**src/rtl/seg_bin_pkg.sv**
```systemverilog
`default_nettype none
// ============================================================================
// Module   : seg_bin_pkg
// Purpose  : Shared symbol type, segment encodings and the pattern classifier
//            for the seven-segment binary capture block.
// Revision : 1.0 - initial release
// ============================================================================
package seg_bin_pkg;

  // Decoded meaning of one digit's segment pattern
  typedef enum logic [1:0] {
    SYM_ZERO  = 2'd0,
    SYM_ONE   = 2'd1,
    SYM_BLANK = 2'd2,
    SYM_BAD   = 2'd3
  } sym_t;

  // Active-low segment patterns, bit 7 = a ... bit 1 = g, bit 0 = dp
  localparam logic [7:0] SEG_ZERO  = 8'b00000011;
  localparam logic [7:0] SEG_ONE   = 8'b10011111;
  localparam logic [7:0] SEG_BLANK = 8'hFF;

  // Map a raw segment pattern onto a symbol; anything unrecognised is BAD
  function automatic sym_t classify(input logic [7:0] seg);
    sym_t s;
    case (seg)
      SEG_ZERO:  s = SYM_ZERO;
      SEG_ONE:   s = SYM_ONE;
      SEG_BLANK: s = SYM_BLANK;
      default:   s = SYM_BAD;
    endcase
    return s;
  endfunction

endpackage
`default_nettype wire

```
**src/rtl/seg_bin_capture_filter.sv**
```systemverilog
`default_nettype none
// ============================================================================
// Module   : seg_digit_filter
// Purpose  : Per-digit debounce. Tracks a candidate symbol and a saturating
//            run length; pulses commit once when the run reaches STABLE_CNT.
// Revision : 1.0 - initial release
// ============================================================================
module seg_digit_filter
  import seg_bin_pkg::*;
#(
  parameter int STABLE_CNT = 4
) (
  input  logic clk,
  input  logic rst_n,
  input  logic sample_en,
  input  sym_t sym,
  output logic commit,
  output sym_t sym_committed
);

  localparam int             CW    = $clog2(STABLE_CNT + 1);
  localparam logic [CW-1:0]  c_sat = CW'(STABLE_CNT);

  sym_t          r_cand;
  logic [CW-1:0] r_cnt;
  logic          w_same;
  logic [CW-1:0] w_cnt_nxt;

  // Next run length: restart at 1 on a new symbol, otherwise count up to saturation
  always_comb begin
    w_same = (sym == r_cand);
    if (!w_same) begin
      w_cnt_nxt = CW'(1);
    end else if (r_cnt == c_sat) begin
      w_cnt_nxt = r_cnt;
    end else begin
      w_cnt_nxt = r_cnt + CW'(1);
    end
  end

  // Commit only on the sample that first reaches saturation, never while already saturated
  assign commit        = sample_en && (w_cnt_nxt == c_sat) && !(w_same && (r_cnt == c_sat));
  assign sym_committed = sym;

  // Candidate and run-length state, advanced only on this digit's qualified samples
  always_ff @(posedge clk) begin
    if (!rst_n) begin
      r_cand <= SYM_BLANK;
      r_cnt  <= '0;
    end else if (sample_en) begin
      r_cand <= sym;
      r_cnt  <= w_cnt_nxt;
    end
  end

endmodule
`default_nettype wire

```
**src/rtl/seg_bin_capture.sv**
```systemverilog
`default_nettype none
// ============================================================================
// Module   : seg_bin_capture
// Purpose  : Samples a 4-digit multiplexed active-low seven-segment bus,
//            debounces each digit and rebuilds the 4-bit value it displays.
// Revision : 1.0 - initial release
// ============================================================================
module seg_bin_capture
  import seg_bin_pkg::*;
#(
  parameter int SETTLE     = 2,
  parameter int STABLE_CNT = 4
) (
  input  logic       clk,
  input  logic       rst_n,
  input  logic [7:0] seg,
  input  logic [3:0] an,
  output logic [3:0] a,
  output logic       valid,
  output logic [3:0] err,
  output logic       update
);

  localparam int            SW       = (SETTLE > 0) ? $clog2(SETTLE + 1) : 1;
  localparam logic [SW-1:0] c_settle = SW'(SETTLE);

  logic [7:0]    r_seg;
  logic [3:0]    r_an;
  logic [SW-1:0] r_settle;
  logic          w_chg;
  sym_t          w_sym;
  logic [3:0]    w_sample;
  logic [3:0]    w_commit;
  sym_t          w_csym [4];

  logic [3:0]    r_a;
  logic [3:0]    r_ok;
  logic [3:0]    r_err;
  logic          r_update;
  logic [3:0]    w_a_nxt;
  logic [3:0]    w_ok_nxt;
  logic [3:0]    w_err_nxt;
  logic          w_upd_nxt;

  // A change is seen on the edge where the registered copy is about to differ
  assign w_chg = (seg != r_seg) || (an != r_an);
  assign w_sym = classify(r_seg);

  // Input register stage; reset value looks like an idle, blank bus
  always_ff @(posedge clk) begin
    if (!rst_n) begin
      r_seg <= 8'hFF;
      r_an  <= 4'hF;
    end else begin
      r_seg <= seg;
      r_an  <= an;
    end
  end

  // Settle counter: reload on any bus change, then count down to zero and hold
  always_ff @(posedge clk) begin
    if (!rst_n) begin
      r_settle <= c_settle;
    end else if (w_chg) begin
      r_settle <= c_settle;
    end else if (r_settle != '0) begin
      r_settle <= r_settle - SW'(1);
    end
  end

  for (genvar k = 0; k < 4; k++) begin : g_digit
    // Exactly this digit's anode low; any other pattern selects nothing
    localparam logic [3:0] c_sel = ~(4'b0001 << k);

    assign w_sample[k] = (r_settle == '0) && (r_an == c_sel);

    seg_digit_filter #(
      .STABLE_CNT (STABLE_CNT)
    ) u_filter (
      .clk           (clk),
      .rst_n         (rst_n),
      .sample_en     (w_sample[k]),
      .sym           (w_sym),
      .commit        (w_commit[k]),
      .sym_committed (w_csym[k])
    );
  end

  // Apply commits to value/ok/err and decide whether the result deserves an update pulse
  always_comb begin
    w_a_nxt   = r_a;
    w_ok_nxt  = r_ok;
    w_err_nxt = r_err;
    for (int k = 0; k < 4; k++) begin
      if (w_commit[k]) begin
        case (w_csym[k])
          SYM_ZERO: begin
            w_a_nxt[k]   = 1'b0;
            w_ok_nxt[k]  = 1'b1;
            w_err_nxt[k] = 1'b0;
          end
          SYM_ONE: begin
            w_a_nxt[k]   = 1'b1;
            w_ok_nxt[k]  = 1'b1;
            w_err_nxt[k] = 1'b0;
          end
          SYM_BLANK: begin
            w_ok_nxt[k]  = 1'b0;
            w_err_nxt[k] = 1'b0;
          end
          default: begin
            w_ok_nxt[k]  = 1'b0;
            w_err_nxt[k] = 1'b1;
          end
        endcase
      end
    end
    w_upd_nxt = (w_a_nxt != r_a) || ((&w_ok_nxt) && !(&r_ok));
  end

  // Output state registers
  always_ff @(posedge clk) begin
    if (!rst_n) begin
      r_a      <= 4'b0000;
      r_ok     <= 4'b0000;
      r_err    <= 4'b0000;
      r_update <= 1'b0;
    end else begin
      r_a      <= w_a_nxt;
      r_ok     <= w_ok_nxt;
      r_err    <= w_err_nxt;
      r_update <= w_upd_nxt;
    end
  end

  assign a      = r_a;
  assign valid  = &r_ok;
  assign err    = r_err;
  assign update = r_update;

endmodule
`default_nettype wire
```
**config.mk**
```make
export PLATFORM = ihp-sg13g2
export DESIGN_NAME = seg_bin_capture
export DESIGN_NICKNAME = d
export VERILOG_FILES = /design/src/rtl/seg_bin_pkg.sv /design/src/rtl/seg_bin_capture_filter.sv /design/src/rtl/seg_bin_capture.sv
export SDC_FILE = /design/constraint.sdc
export NUM_CORES = 1
export LEC_CHECK = 0
export ABC_AREA = 1
export ABC_CLOCK_PERIOD_IN_PS = 2850
export BUFFER_PORTS_ARGS = -buffer_cell sg13g2_buf_2
export CAP_MARGIN = 20
export CELL_PAD_IN_SITES_DETAIL_PLACEMENT = 2
export CELL_PAD_IN_SITES_GLOBAL_PLACEMENT = 2
export CORE_ASPECT_RATIO = 0.5
export CORE_UTILIZATION = 42
export CTS_CLUSTER_SIZE = 5
export DETAILED_ROUTE_END_ITERATION = 8
export PLACE_DENSITY_LB_ADDON = 0.05
export SYNTH_ARGS = -nofsm -noshare
export SYNTH_HDL_FRONTEND = slang
export SYNTH_SLANG_ARGS = --single-unit
```
**constraint.sdc**
```tcl
create_clock -name clk -period 2.85 [get_ports clk]
set_input_delay 0.57 -clock clk [delete_from_list [all_inputs] [get_ports clk]]
set_output_delay 0.57 -clock clk [all_outputs]
set_load 0.02 [all_outputs]
```
==> flow_metrics.env, run 1 <==
export IMPL_crit_path_start_kind="register"
export IMPL_dieArea_um2=19600
export IMPL_antennaDiodeCount=0
export IMPL_syn_inst=293
export IMPL_ant_nets=0
export IMPL_final_area_um2=5250
export IMPL_fin_setup_tns_ps=0
export IMPL_vias=2022
export IMPL_drt_iter0_markers=45
export IMPL_ios=24
export IMPL_min_path_type="register to register"
export IMPL_whs_path_depth=2
export IMPL_reg2reg_to="update"
export IMPL_area_growth_pct=16.5
export IMPL_avgSynthCellArea_um2=15.4
export IMPL_worst_pin_slew_ps=392
export IMPL_pwr_share_seq_pct=66.1
export IMPL_post_cts_resized=0
export IMPL_vias_per_cell=5.42
export IMPL_skew_ps=1.92
export IMPL_hold_start="g_digit[0].u_filter.r_cnt[1]"
export IMPL_ys_seq_area_share_pct=51.1
export IMPL_cts_root_buf="buf_8"
export IMPL_grt_overflow=0
export IMPL_finalHoldViolations=0
export IMPL_clock_sinks=47
export IMPL_rows=19
export IMPL_gp_congestion=0.484
export IMPL_cts_inserted_buffers=9
export IMPL_dp_cells=363
export IMPL_swShare_pct=15.5
export IMPL_max_vdd_ir_drop_mv=2.66
export IMPL_instances_no_fill=373
export IMPL_cts_tree="done"
export IMPL_synthTopCellsByArea="dfrbpq_1, nand2_1, a21oi_1"
export IMPL_clk_pin_slew_ps=30
export IMPL_track_usage_pct=6.55
export IMPL_power_density_nw_per_um2=255
export IMPL_synth_main_ff_cell="dfrbpq_1"
export IMPL_cap_violations=0
export IMPL_die_x_um=182
export IMPL_period_minus_slack_ps=1890
export IMPL_utilization_pct=50.1
export IMPL_slew_limit_headroom_pct=84.4
export IMPL_rsz0062_at_grt="false"
export IMPL_status="completed"
export IMPL_core_area_um2=10500
export IMPL_drv_fanout=0
export IMPL_crit_arrival_ps=1950
export IMPL_cts_buffer_depth=2
export IMPL_grt_max_degree=9
export IMPL_crit_start="r_an[0]"
export IMPL_drv_slew=0
export IMPL_r2r_start="r_an[0]"
export IMPL_critPathCapture="update"
export IMPL_finalNetCount=388
export IMPL_drtPass1Iterations=4
export IMPL_critical_path_required_ps=2910
export IMPL_path_class="register to register"
export IMPL_cts_setup_buffers=0
export IMPL_htreeDepth=3
export IMPL_synth_top_area_cell="dfrbpq_1"
export IMPL_ys_warn_count=1
export IMPL_r2r_slack_ps=960
export IMPL_start_util_pct=43.0
export IMPL_taps=0
export IMPL_place_hpwl_mm=7.09
export IMPL_pwr_share_comb_pct=4.0
export IMPL_pwr_share_clk_pct=29.9
export IMPL_setup_viol=0
export IMPL_worstRegToRegCells=13
export IMPL_period_share_pct=66.3
export IMPL_ys_ff_latch=47
export IMPL_totalWireLength_mm=8.92
export IMPL_grt_pass1_wl_mm=14.8
export IMPL_cp_max_fo=8
export IMPL_p_sw_mw=0.207
export IMPL_end_kind="register"
export IMPL_synth_top_area_share_pct=51.1
export IMPL_synth_cell_area_um2=4510
export IMPL_fmax_ghz=0.529
export IMPL_intPower_mw=1.13
export IMPL_grt_pass1_vias=2303
export IMPL_p_total_mw=1.34
export IMPL_power_leakage_nw=336
export IMPL_antenna_found_initial=0
export IMPL_port_buffers=23
export IMPL_hold_buffers=0
export IMPL_synth_distinct_cells=30
export IMPL_dieHeight_um=108
export IMPL_place_area_um2=5030
export IMPL_route_detailed_drc=0
export IMPL_drive_above_1_share_pct=14.5
export IMPL_wl_per_cell_um=23.9
export IMPL_clock_latency_ps=170
-- layer usage --
| layer | global-route usage (%) | routed length, um | vias up |
|---|---|---|---|
| Metal5 | 0 | 0 | - |
| Metal4 | 0 | 54 | 0 |
| Metal3 | 10.3 | 4010 | 11 |
| Metal2 | 16.6 | 4860 | 910 |
| Metal1 | - | - | 1101 |
-- synth_stat cells, types with 6 or more instances --
cell      instances
nand2_1          41
nand2b_1         10
xnor2_1          12
nand3_1          10
nor3_1            8
a21oi_1          28
nor2_1           14
nor2_2            6
inv_1            45
dfrbpq_1         47
o21ai_1          21
nand2_2           6
-- final cells by class --
cell class	count	area [um2]
sequential	47	2300
multi-input combinational	191	1860
inverter	49	281
timing repair buffer	29	252
tie	47	341
clock buffer	9	212
fill	697	5230
clock inverter	1	5.44
-- through the flow --
stage	hold slack [ps]	worst slack, ps
4_1_cts	305	927
5_1_grt	324	727
3_3_place_gp	281	1080
3_5_place_dp	297	1000
6_report	303	961
2_1_floorplan	269	1390
-- registers in the layout (all words and copies together), names as in the netlist --
signal	cells
g_digit.u_filter.r_cnt	12
g_digit.u_filter.r_cand	8
r_seg	8
a	4
err	4
r_an	4
r_ok	4
r_settle	2
update	1
-- worst min path at each step --
stage / end / slack (ps)
after floorplan: g_digit[0].u_filter.r_cnt[1] / 270
after global placement: g_digit[0].u_filter.r_cnt[1] / 280
final: g_digit[0].u_filter.r_cnt[1] / 300
after detailed placement: g_digit[0].u_filter.r_cnt[1] / 300
after CTS: g_digit[0].u_filter.r_cnt[1] / 300
after global routing: g_digit[0].u_filter.r_cnt[1] / 320
-- cells in the final DEF, fill, tap and decap left out, drive strengths merged --
cell	instances
o21ai	21
nand4	5
and3	5
a22oi	3
nor2	20
nor2b	5
or2	1
xnor2	12
nor3	8
a221oi	3
dfrbpq	47
xor2	4
nand2	47
a21oi	29
nand2b	10
tiehi	47
a21o	3
nand3	10
buf	38
inv	50
nor4	5
-- power by group through the flow --
stage | clock, mW | sequential [mW] | combinational [mW]
global route | 0.435 | 0.884 | 0.0615
floorplan | 0 | 0.890 | 0.0345
global placement | 0 | 0.891 | 0.0505
finish | 0.400 | 0.884 | 0.0529
detailed placement | 0 | 0.891 | 0.0521
CTS | 0.410 | 0.884 | 0.0525
-- cell families (layout without fill, tap and decap cells) --
group | after synthesis | count (layout) | share of synthesized area [%]
DFF | 47 | 47 | 51.1
xor gates and xnor gates | 16 | 16 | 5.15
AOI/OAI and AO/OA | 59 | 59 | 12.7
and+or+nand+nor | 116 | 116 | 23.3
other | 1 | 47 | 0.161
buffers and inverters | 54 | 88 | 7.57
-- worst max-delay path, stage by stage (launching register included) --
cell,delay [ps]
dfrbpq_1,230
nand2_2,90
nor4_2,330
nand3_1,260
nor2_2,130
nand4_1,250
nand2_1,100
nand2_1,80
nand2_1,50
nor2b_1,40
nand2_1,60
nand2_2,60
nor2_2,60
nor2b_2,30
(Power assumes the default switching activity.)
==> inputs of run 2 (changes only) <==
--- a/config.mk
+++ b/config.mk
@@ -5,14 +5,14 @@
 export SDC_FILE = /design/constraint.sdc
 export NUM_CORES = 1
 export LEC_CHECK = 0
-export ABC_AREA = 1
-export ABC_CLOCK_PERIOD_IN_PS = 2850
+export ABC_AREA = 0
+export ABC_CLOCK_PERIOD_IN_PS = 1600
 export BUFFER_PORTS_ARGS = -buffer_cell sg13g2_buf_2
 export CAP_MARGIN = 20
 export CELL_PAD_IN_SITES_DETAIL_PLACEMENT = 2
 export CELL_PAD_IN_SITES_GLOBAL_PLACEMENT = 2
 export CORE_ASPECT_RATIO = 0.5
-export CORE_UTILIZATION = 42
+export CORE_UTILIZATION = 35
 export CTS_CLUSTER_SIZE = 5
 export DETAILED_ROUTE_END_ITERATION = 8
 export PLACE_DENSITY_LB_ADDON = 0.05
==> constraint.sdc (replaced) <==
create_clock -name clk -period 1.6 [get_ports clk]
set_input_delay 0.32 -clock clk [delete_from_list [all_inputs] [get_ports clk]]
set_output_delay 0.32 -clock clk [all_outputs]
set_load 0.02 [all_outputs]
==> run 2 against run 1 <==
Compared with the run above:
- area after synthesis increased by 4.6%
- fmax grew 21%
- via count up 16%
- non-clock buffer count up 38
- final area grew 10%
- combinational power is 140% higher
- sequential power grew 79%
- register-to-register slack got worse by 920 ps
- global-route usage down 0.073 points
- sequential share of layout area decreased by 4.0 points
- power grew 81%
- critical endpoint unchanged
- largest power group unchanged
==> flow_metrics.env, run 2 <==
export IMPL_status="completed"
export IMPL_drv_slew=0
export IMPL_path_common_cell="nand4_1"
export IMPL_worst_path_max_delay_cell="a221oi_1"
export IMPL_min_path_type="register to register"
export IMPL_wl_per_cell_um=25.5
export IMPL_synth_comb_area_leader="simple AND/OR/NAND/NOR gates"
export IMPL_muxShareOfSynthArea_pct=0.385
export IMPL_finalNetCount=431
export IMPL_skew_ps=2.04
export IMPL_grt_pass1_vias=2607
export IMPL_worstRegToRegCells=8
export IMPL_synth_top_area_share_pct=48.8
export IMPL_path_class="register to register"
export IMPL_drv_fanout=0
export IMPL_crit_arrival_ps=1620
export IMPL_period_share_pct=97.5
export IMPL_clock_sinks=47
export IMPL_fillers=874
export IMPL_port_buffers=23
export IMPL_drive_above_1_share_pct=15.9
export IMPL_track_usage_pct=6.48
export IMPL_p_total_mw=2.42
export IMPL_cp_max_fo=5
export IMPL_hold_ws_ps=284
export IMPL_dieArea_um2=23300
export IMPL_end_kind="register"
export IMPL_r2r_slack_ps=40
export IMPL_ys_seq_area_share_pct=48.8
export IMPL_antenna_found_initial=0
export IMPL_setup_viol=0
export IMPL_critical_path_required_ps=1660
export IMPL_cts_root_buf="buf_8"
export IMPL_hold_start="r_settle[0]"
export IMPL_hold_buffers=0
export IMPL_ant_nets=0
export IMPL_vias_per_cell=5.64
export IMPL_route_detailed_drc=0
export IMPL_totalWireLength_mm=10.6
export IMPL_finalHoldViolations=0
export IMPL_reg2reg_to="update"
export IMPL_synth_compound_area_share_pct=13.1
export IMPL_taps=0
export IMPL_rsz0062_at_grt="true"
export IMPL_clk_pin_slew_ps=30
export IMPL_whs_path_depth=1
export IMPL_path_delay_family="simple AND/OR/NAND/NOR gates"
export IMPL_power_leakage_nw=462
export IMPL_ios=24
export IMPL_avgSynthCellArea_um2=15.6
export IMPL_instances_no_fill=416
export IMPL_cap_violations=0
export IMPL_dp_cells=396
export IMPL_fin_setup_tns_ps=0
export IMPL_regMostFlops="g_digit.u_filter.r_cnt"
export IMPL_drtPass1Iterations=4
export IMPL_synth_xor_area_share_pct=5.23
export IMPL_syn_inst=303
export IMPL_grt_max_degree=9
export IMPL_layout_commonest_cell="tiehi"
export IMPL_cts_buffer_depth=2
export IMPL_reg_top3="g_digit.u_filter.r_cnt x12, g_digit.u_filter.r_cand x8, r_seg x8"
export IMPL_crit_cells=8
export IMPL_synth_commonest_cells="dfrbpq_1, nand2_1, a21oi_1"
export IMPL_htreeDepth=3
export IMPL_synth_top_area_cell="dfrbpq_1"
export IMPL_period_minus_slack_ps=1560
export IMPL_worst_pin_slew_ps=393
export IMPL_drt_iter0_markers=82
export IMPL_yosys_area_share_simple_pct=28.6
export IMPL_ys_ff_latch=47
export IMPL_synthTopCellsByArea="dfrbpq_1, a21oi_1, nand2_1"
export IMPL_slew_limit_headroom_pct=84.3
export IMPL_area_growth_pct=22.8
export IMPL_largest_reg_flops=12
export IMPL_yosysMostFrequentCell="dfrbpq_1"
export IMPL_grt_overflow=0
export IMPL_grt_pass1_wl_mm=17.1
export IMPL_place_hpwl_mm=8.46
export IMPL_clock_latency_ps=180
export IMPL_gp_congestion=0.450
export IMPL_synth_main_ff_cell="dfrbpq_1"
export IMPL_start_util_pct=36.3
export IMPL_holdPathEnd="r_settle[0]"
export IMPL_ys_warn_count=1
export IMPL_cts_inserted_buffers=9
export IMPL_vias=2348
export IMPL_synth_cell_area_um2=4720
export IMPL_die_x_um=199
export IMPL_rows=21
export IMPL_synth_distinct_cells=37
export IMPL_mostFrequentLayoutCells="tiehi, dfrbpq_1, buf_1, nand2_1, a21oi_1"
export IMPL_r2r_start="r_seg[7]"
export IMPL_crit_start="r_seg[7]"
export IMPL_cp_cell_sequence="and4_2, a22oi_1, or3_2, a221oi_1, mux2_1, a21oi_2, nand4_1, nand4_1"
export IMPL_core_area_um2=13000
export IMPL_crit_path_start_kind="register"
export IMPL_antennaDiodeCount=0
export IMPL_utilization_pct=44.6
export IMPL_cts_tree="done"
export IMPL_dieHeight_um=117
export IMPL_fmax_ghz=0.641
export IMPL_slowest_delay_ps=250
export IMPL_power_density_nw_per_um2=418
export IMPL_max_vdd_ir_drop_mv=4.90
export IMPL_crit_buf_inv=0
-- run 2: worst max path at each step --
| stage | slack [ps] | endpoint |
|---|---|---|
| global placement | -0.8 | update |
| detailed placement | -70 | update |
| floorplan | 120 | update |
| finish | 40 | update |
| global route | -90 | update |
| CTS | 9 | update |
-- run 2: layer usage --
metal	share of wire, %	global-route usage [%]	wire (um)	vias up
Metal1	-	-	-	1259
Metal2	55	15.7	5780	1072
Metal3	44	10.7	4700	17
Metal4	0.97	0	103	0
Metal5	0	0	0	-
-- run 2: cells by family (layout without fill, tap and decap cells) --
logic type	Yosys count	after routing
compound gates	65	65
xor+xnor	17	17
buf+inv	25	92
flops	47	47
mux	1	1
other cells	1	47
simple gates	147	147
-- run 2: layout make-up --
cell class                      instances  area [um2]  share of cell area, %
Tie cell                               47         341                   5.89
Multi-Input combinational cell        230        2300                   39.6
Inverter                               15        83.5                   1.44
Sequential cell                        47        2310                   39.9
Timing Repair Buffer                   67         544                   9.40
Clock inverter                          1        5.44                 0.0940
Clock buffer                            9         212                   3.67
-- run 2: metrics by stage --
step | instance area (um2) | worst slack (ps)
5_1_grt | 5790 | -91.0
3_3_place_gp | 5420 | -0.780
2_1_floorplan | 5050 | 119
3_5_place_dp | 5420 | -73.6
6_report | 5790 | 39.8
4_1_cts | 5660 | 9.01
-- run 2: what timing repair did --
item	4_1_cts	5_1_grt
gates resized for setup	6	15
setup buffers	2	9
endpoints found under the setup margin	4	16
pin swaps	3	13
-- run 2: where the power goes --
part | internal (mW) | switching (mW)
sequential | 1.57 | 0.0121
combinational | 0.0483 | 0.0786
clock | 0.415 | 0.300
total | 2.03 | 0.390
==> inputs of run 3 (changes only) <==
--- a/config.mk
+++ b/config.mk
@@ -16,6 +16,7 @@
 export CTS_CLUSTER_SIZE = 5
 export DETAILED_ROUTE_END_ITERATION = 8
 export PLACE_DENSITY_LB_ADDON = 0.05
+export REMOVE_ABC_BUFFERS = 1
 export SYNTH_ARGS = -nofsm -noshare
 export SYNTH_HDL_FRONTEND = slang
 export SYNTH_SLANG_ARGS = --single-unit
==> run 3 against run 2 <==
Compared with the run above:
- highest routed layer unchanged
- flip-flop and latch count stayed put
- count of clock-buffer cells in the layout stayed put
- non-clock buffer count is 3 lower
- sequential share of layout area is 0.20 points higher
- worst hold slack better by 7.3 ps
- die area stayed put
- final area is 0.50% lower
- utilization is 0.22 points lower
- clock skew is 0.96 ps higher
- largest power group unchanged
- power hardly changed
- sequential power hardly changed
- global-route usage is 0.24 points lower
==> flow_metrics.env, run 3 (synthesis gave the netlist of run 2 again) <==
export IMPL_rows=21
export IMPL_power_density_nw_per_um2=420
export IMPL_whs_path_depth=2
export IMPL_holdPathEnd="err[0]"
export IMPL_antenna_found_initial=0
export IMPL_antennaDiodeCount=0
export IMPL_r2r_slack_ps=50
export IMPL_cap_violations=0
export IMPL_gp_congestion=0.493
export IMPL_skew_ps=3.00
export IMPL_cp_max_fo=5
export IMPL_finalHoldViolations=0
export IMPL_vias_per_cell=5.54
export IMPL_wl_per_cell_um=25.3
export IMPL_layout_commonest_cell="tiehi"
export IMPL_largest_reg_flops=12
export IMPL_crit_arrival_ps=1600
export IMPL_place_area_um2=5400
export IMPL_metal4_length_um=26
export IMPL_fmax_ghz=0.647
export IMPL_vias=2289
export IMPL_cts_root_buf="buf_8"
export IMPL_drive_above_1_share_pct=15.3
export IMPL_taps=0
export IMPL_grt_max_degree=9
export IMPL_die_x_um=199
export IMPL_slew_limit_headroom_pct=81.1
export IMPL_clock_sinks=47
export IMPL_crit_path_start_kind="register"
export IMPL_cts_buffer_depth=2
export IMPL_worst_pin_slew_ps=475
export IMPL_reg2reg_to="update"
export IMPL_max_vdd_ir_drop_mv=13.5
export IMPL_wl_metal2_mm=5.35
export IMPL_totalWireLength_mm=10.4
export IMPL_start_util_pct=36.3
export IMPL_place_hpwl_mm=8.26
export IMPL_ant_nets=0
export IMPL_route_detailed_drc=0
export IMPL_dieHeight_um=117
export IMPL_power_leakage_nw=463
export IMPL_r2r_start="r_seg[3]"
export IMPL_dp_cells=394
export IMPL_htreeDepth=3
export IMPL_cts_tree="done"
export IMPL_finalNetCount=428
export IMPL_period_minus_slack_ps=1550
export IMPL_p_total_mw=2.42
export IMPL_track_usage_pct=6.23
export IMPL_drv_fanout=0
export IMPL_hold_buffers=0
export IMPL_drv_slew=0
export IMPL_cts_inserted_buffers=9
export IMPL_reg_top3="g_digit.u_filter.r_cnt x12, g_digit.u_filter.r_cand x8, r_seg x8"
export IMPL_rsz0062_at_grt="true"
export IMPL_mostFrequentLayoutCells="tiehi, dfrbpq_1, buf_1, nand2_1, a21oi_1"
export IMPL_route_metal3_wl_mm=5.06
export IMPL_end_kind="register"
export IMPL_clk_pin_slew_ps=30
export IMPL_ios=24
export IMPL_hold_start="err[0]"
export IMPL_area_growth_pct=22.2
export IMPL_grt_pass1_vias=2591
export IMPL_dieArea_um2=23300
export IMPL_grt_pass1_wl_mm=16.5
export IMPL_path_class="register to register"
export IMPL_port_buffers=23
export IMPL_setup_viol=0
export IMPL_drtPass1Iterations=4
export IMPL_grt_overflow=0
export IMPL_min_path_type="register to register"
export IMPL_final_area_um2=5760
export IMPL_worstRegToRegCells=10
export IMPL_core_area_um2=13000
export IMPL_clock_latency_ps=180
export IMPL_regMostFlops="g_digit.u_filter.r_cnt"
export IMPL_status="completed"
export IMPL_period_share_pct=96.6
export IMPL_instances_no_fill=413
export IMPL_critical_path_required_ps=1660
export IMPL_drt_iter0_markers=105
run 3: cell count changes in the layout (fill, tap and decap cells not counted), sizes merged:
cell  before  now
buf       76   73
run 3: power by group:
part / switching, mW / total, mW / internal (mW)
clock network: 0.303 / 0.718 / 0.415
logic: 0.0764 / 0.124 / 0.0479
registers: 0.0132 / 1.58 / 1.57
total: 0.392 / 2.42 / 2.03
run 3: layer usage:
layer,share of wire [%],up-vias,GRT usage [%]
Metal5,0,-,0
Metal4,0.25,0,0
Metal3,48,6,11.2
Metal2,51,1029,13.9
Metal1,-,1254,-
run 3: how the worst max path moves through the flow:
stage,from,to,slack (ps),cells past startpoint
final,r_seg[3],update,50,10
after floorplan,r_seg[7],update,60,8
after CTS,r_seg[2],update,10,9
after detailed placement,r_seg[6],update,-130,8
after global routing,r_seg[5],update,-100,9
after global placement,r_seg[2],update,-50,8
run 3: per-stage QoR:
stage | setup slack [ps] | hold WS [ps] | setup TNS (ps) | utilization [%]
global placement | -46.2 | 275 | -46.2 | 41.6
floorplan | 56.6 | 257 | 0 | -
CTS | 11.4 | 291 | 0 | 43.6
finish | 55.0 | 291 | 0 | 44.4
global route | -101 | 304 | -158 | 44.4
detailed placement | -129 | 283 | -163 | 41.6
run 3: critical path, cell delays in order (launching register included):
cell      delay [ps]
dfrbpq_2         200
nor4_2           160
a22oi_1          120
buf_2            110
buf_1             80
nor2_2           100
xnor2_1          130
or3_2            250
a21oi_2           90
nand4_1          120
nand4_1           60
run 3: area by class of cell:
cell class              instances  area (um2)
clock buffers                   9         212
clock inverters                 1        5.44
fillers                       889        7230
inverters                      15        83.5
multi-input cells             230        2290
flip-flops and latches         47        2310
tie cells                      47         341
repair buffers                 64         519
run 3: timing repair:
item	CTS	global route
endpoints found under the setup margin	6	18
pin swaps	4	5
resized for setup	9	10
setup buffers	3	6
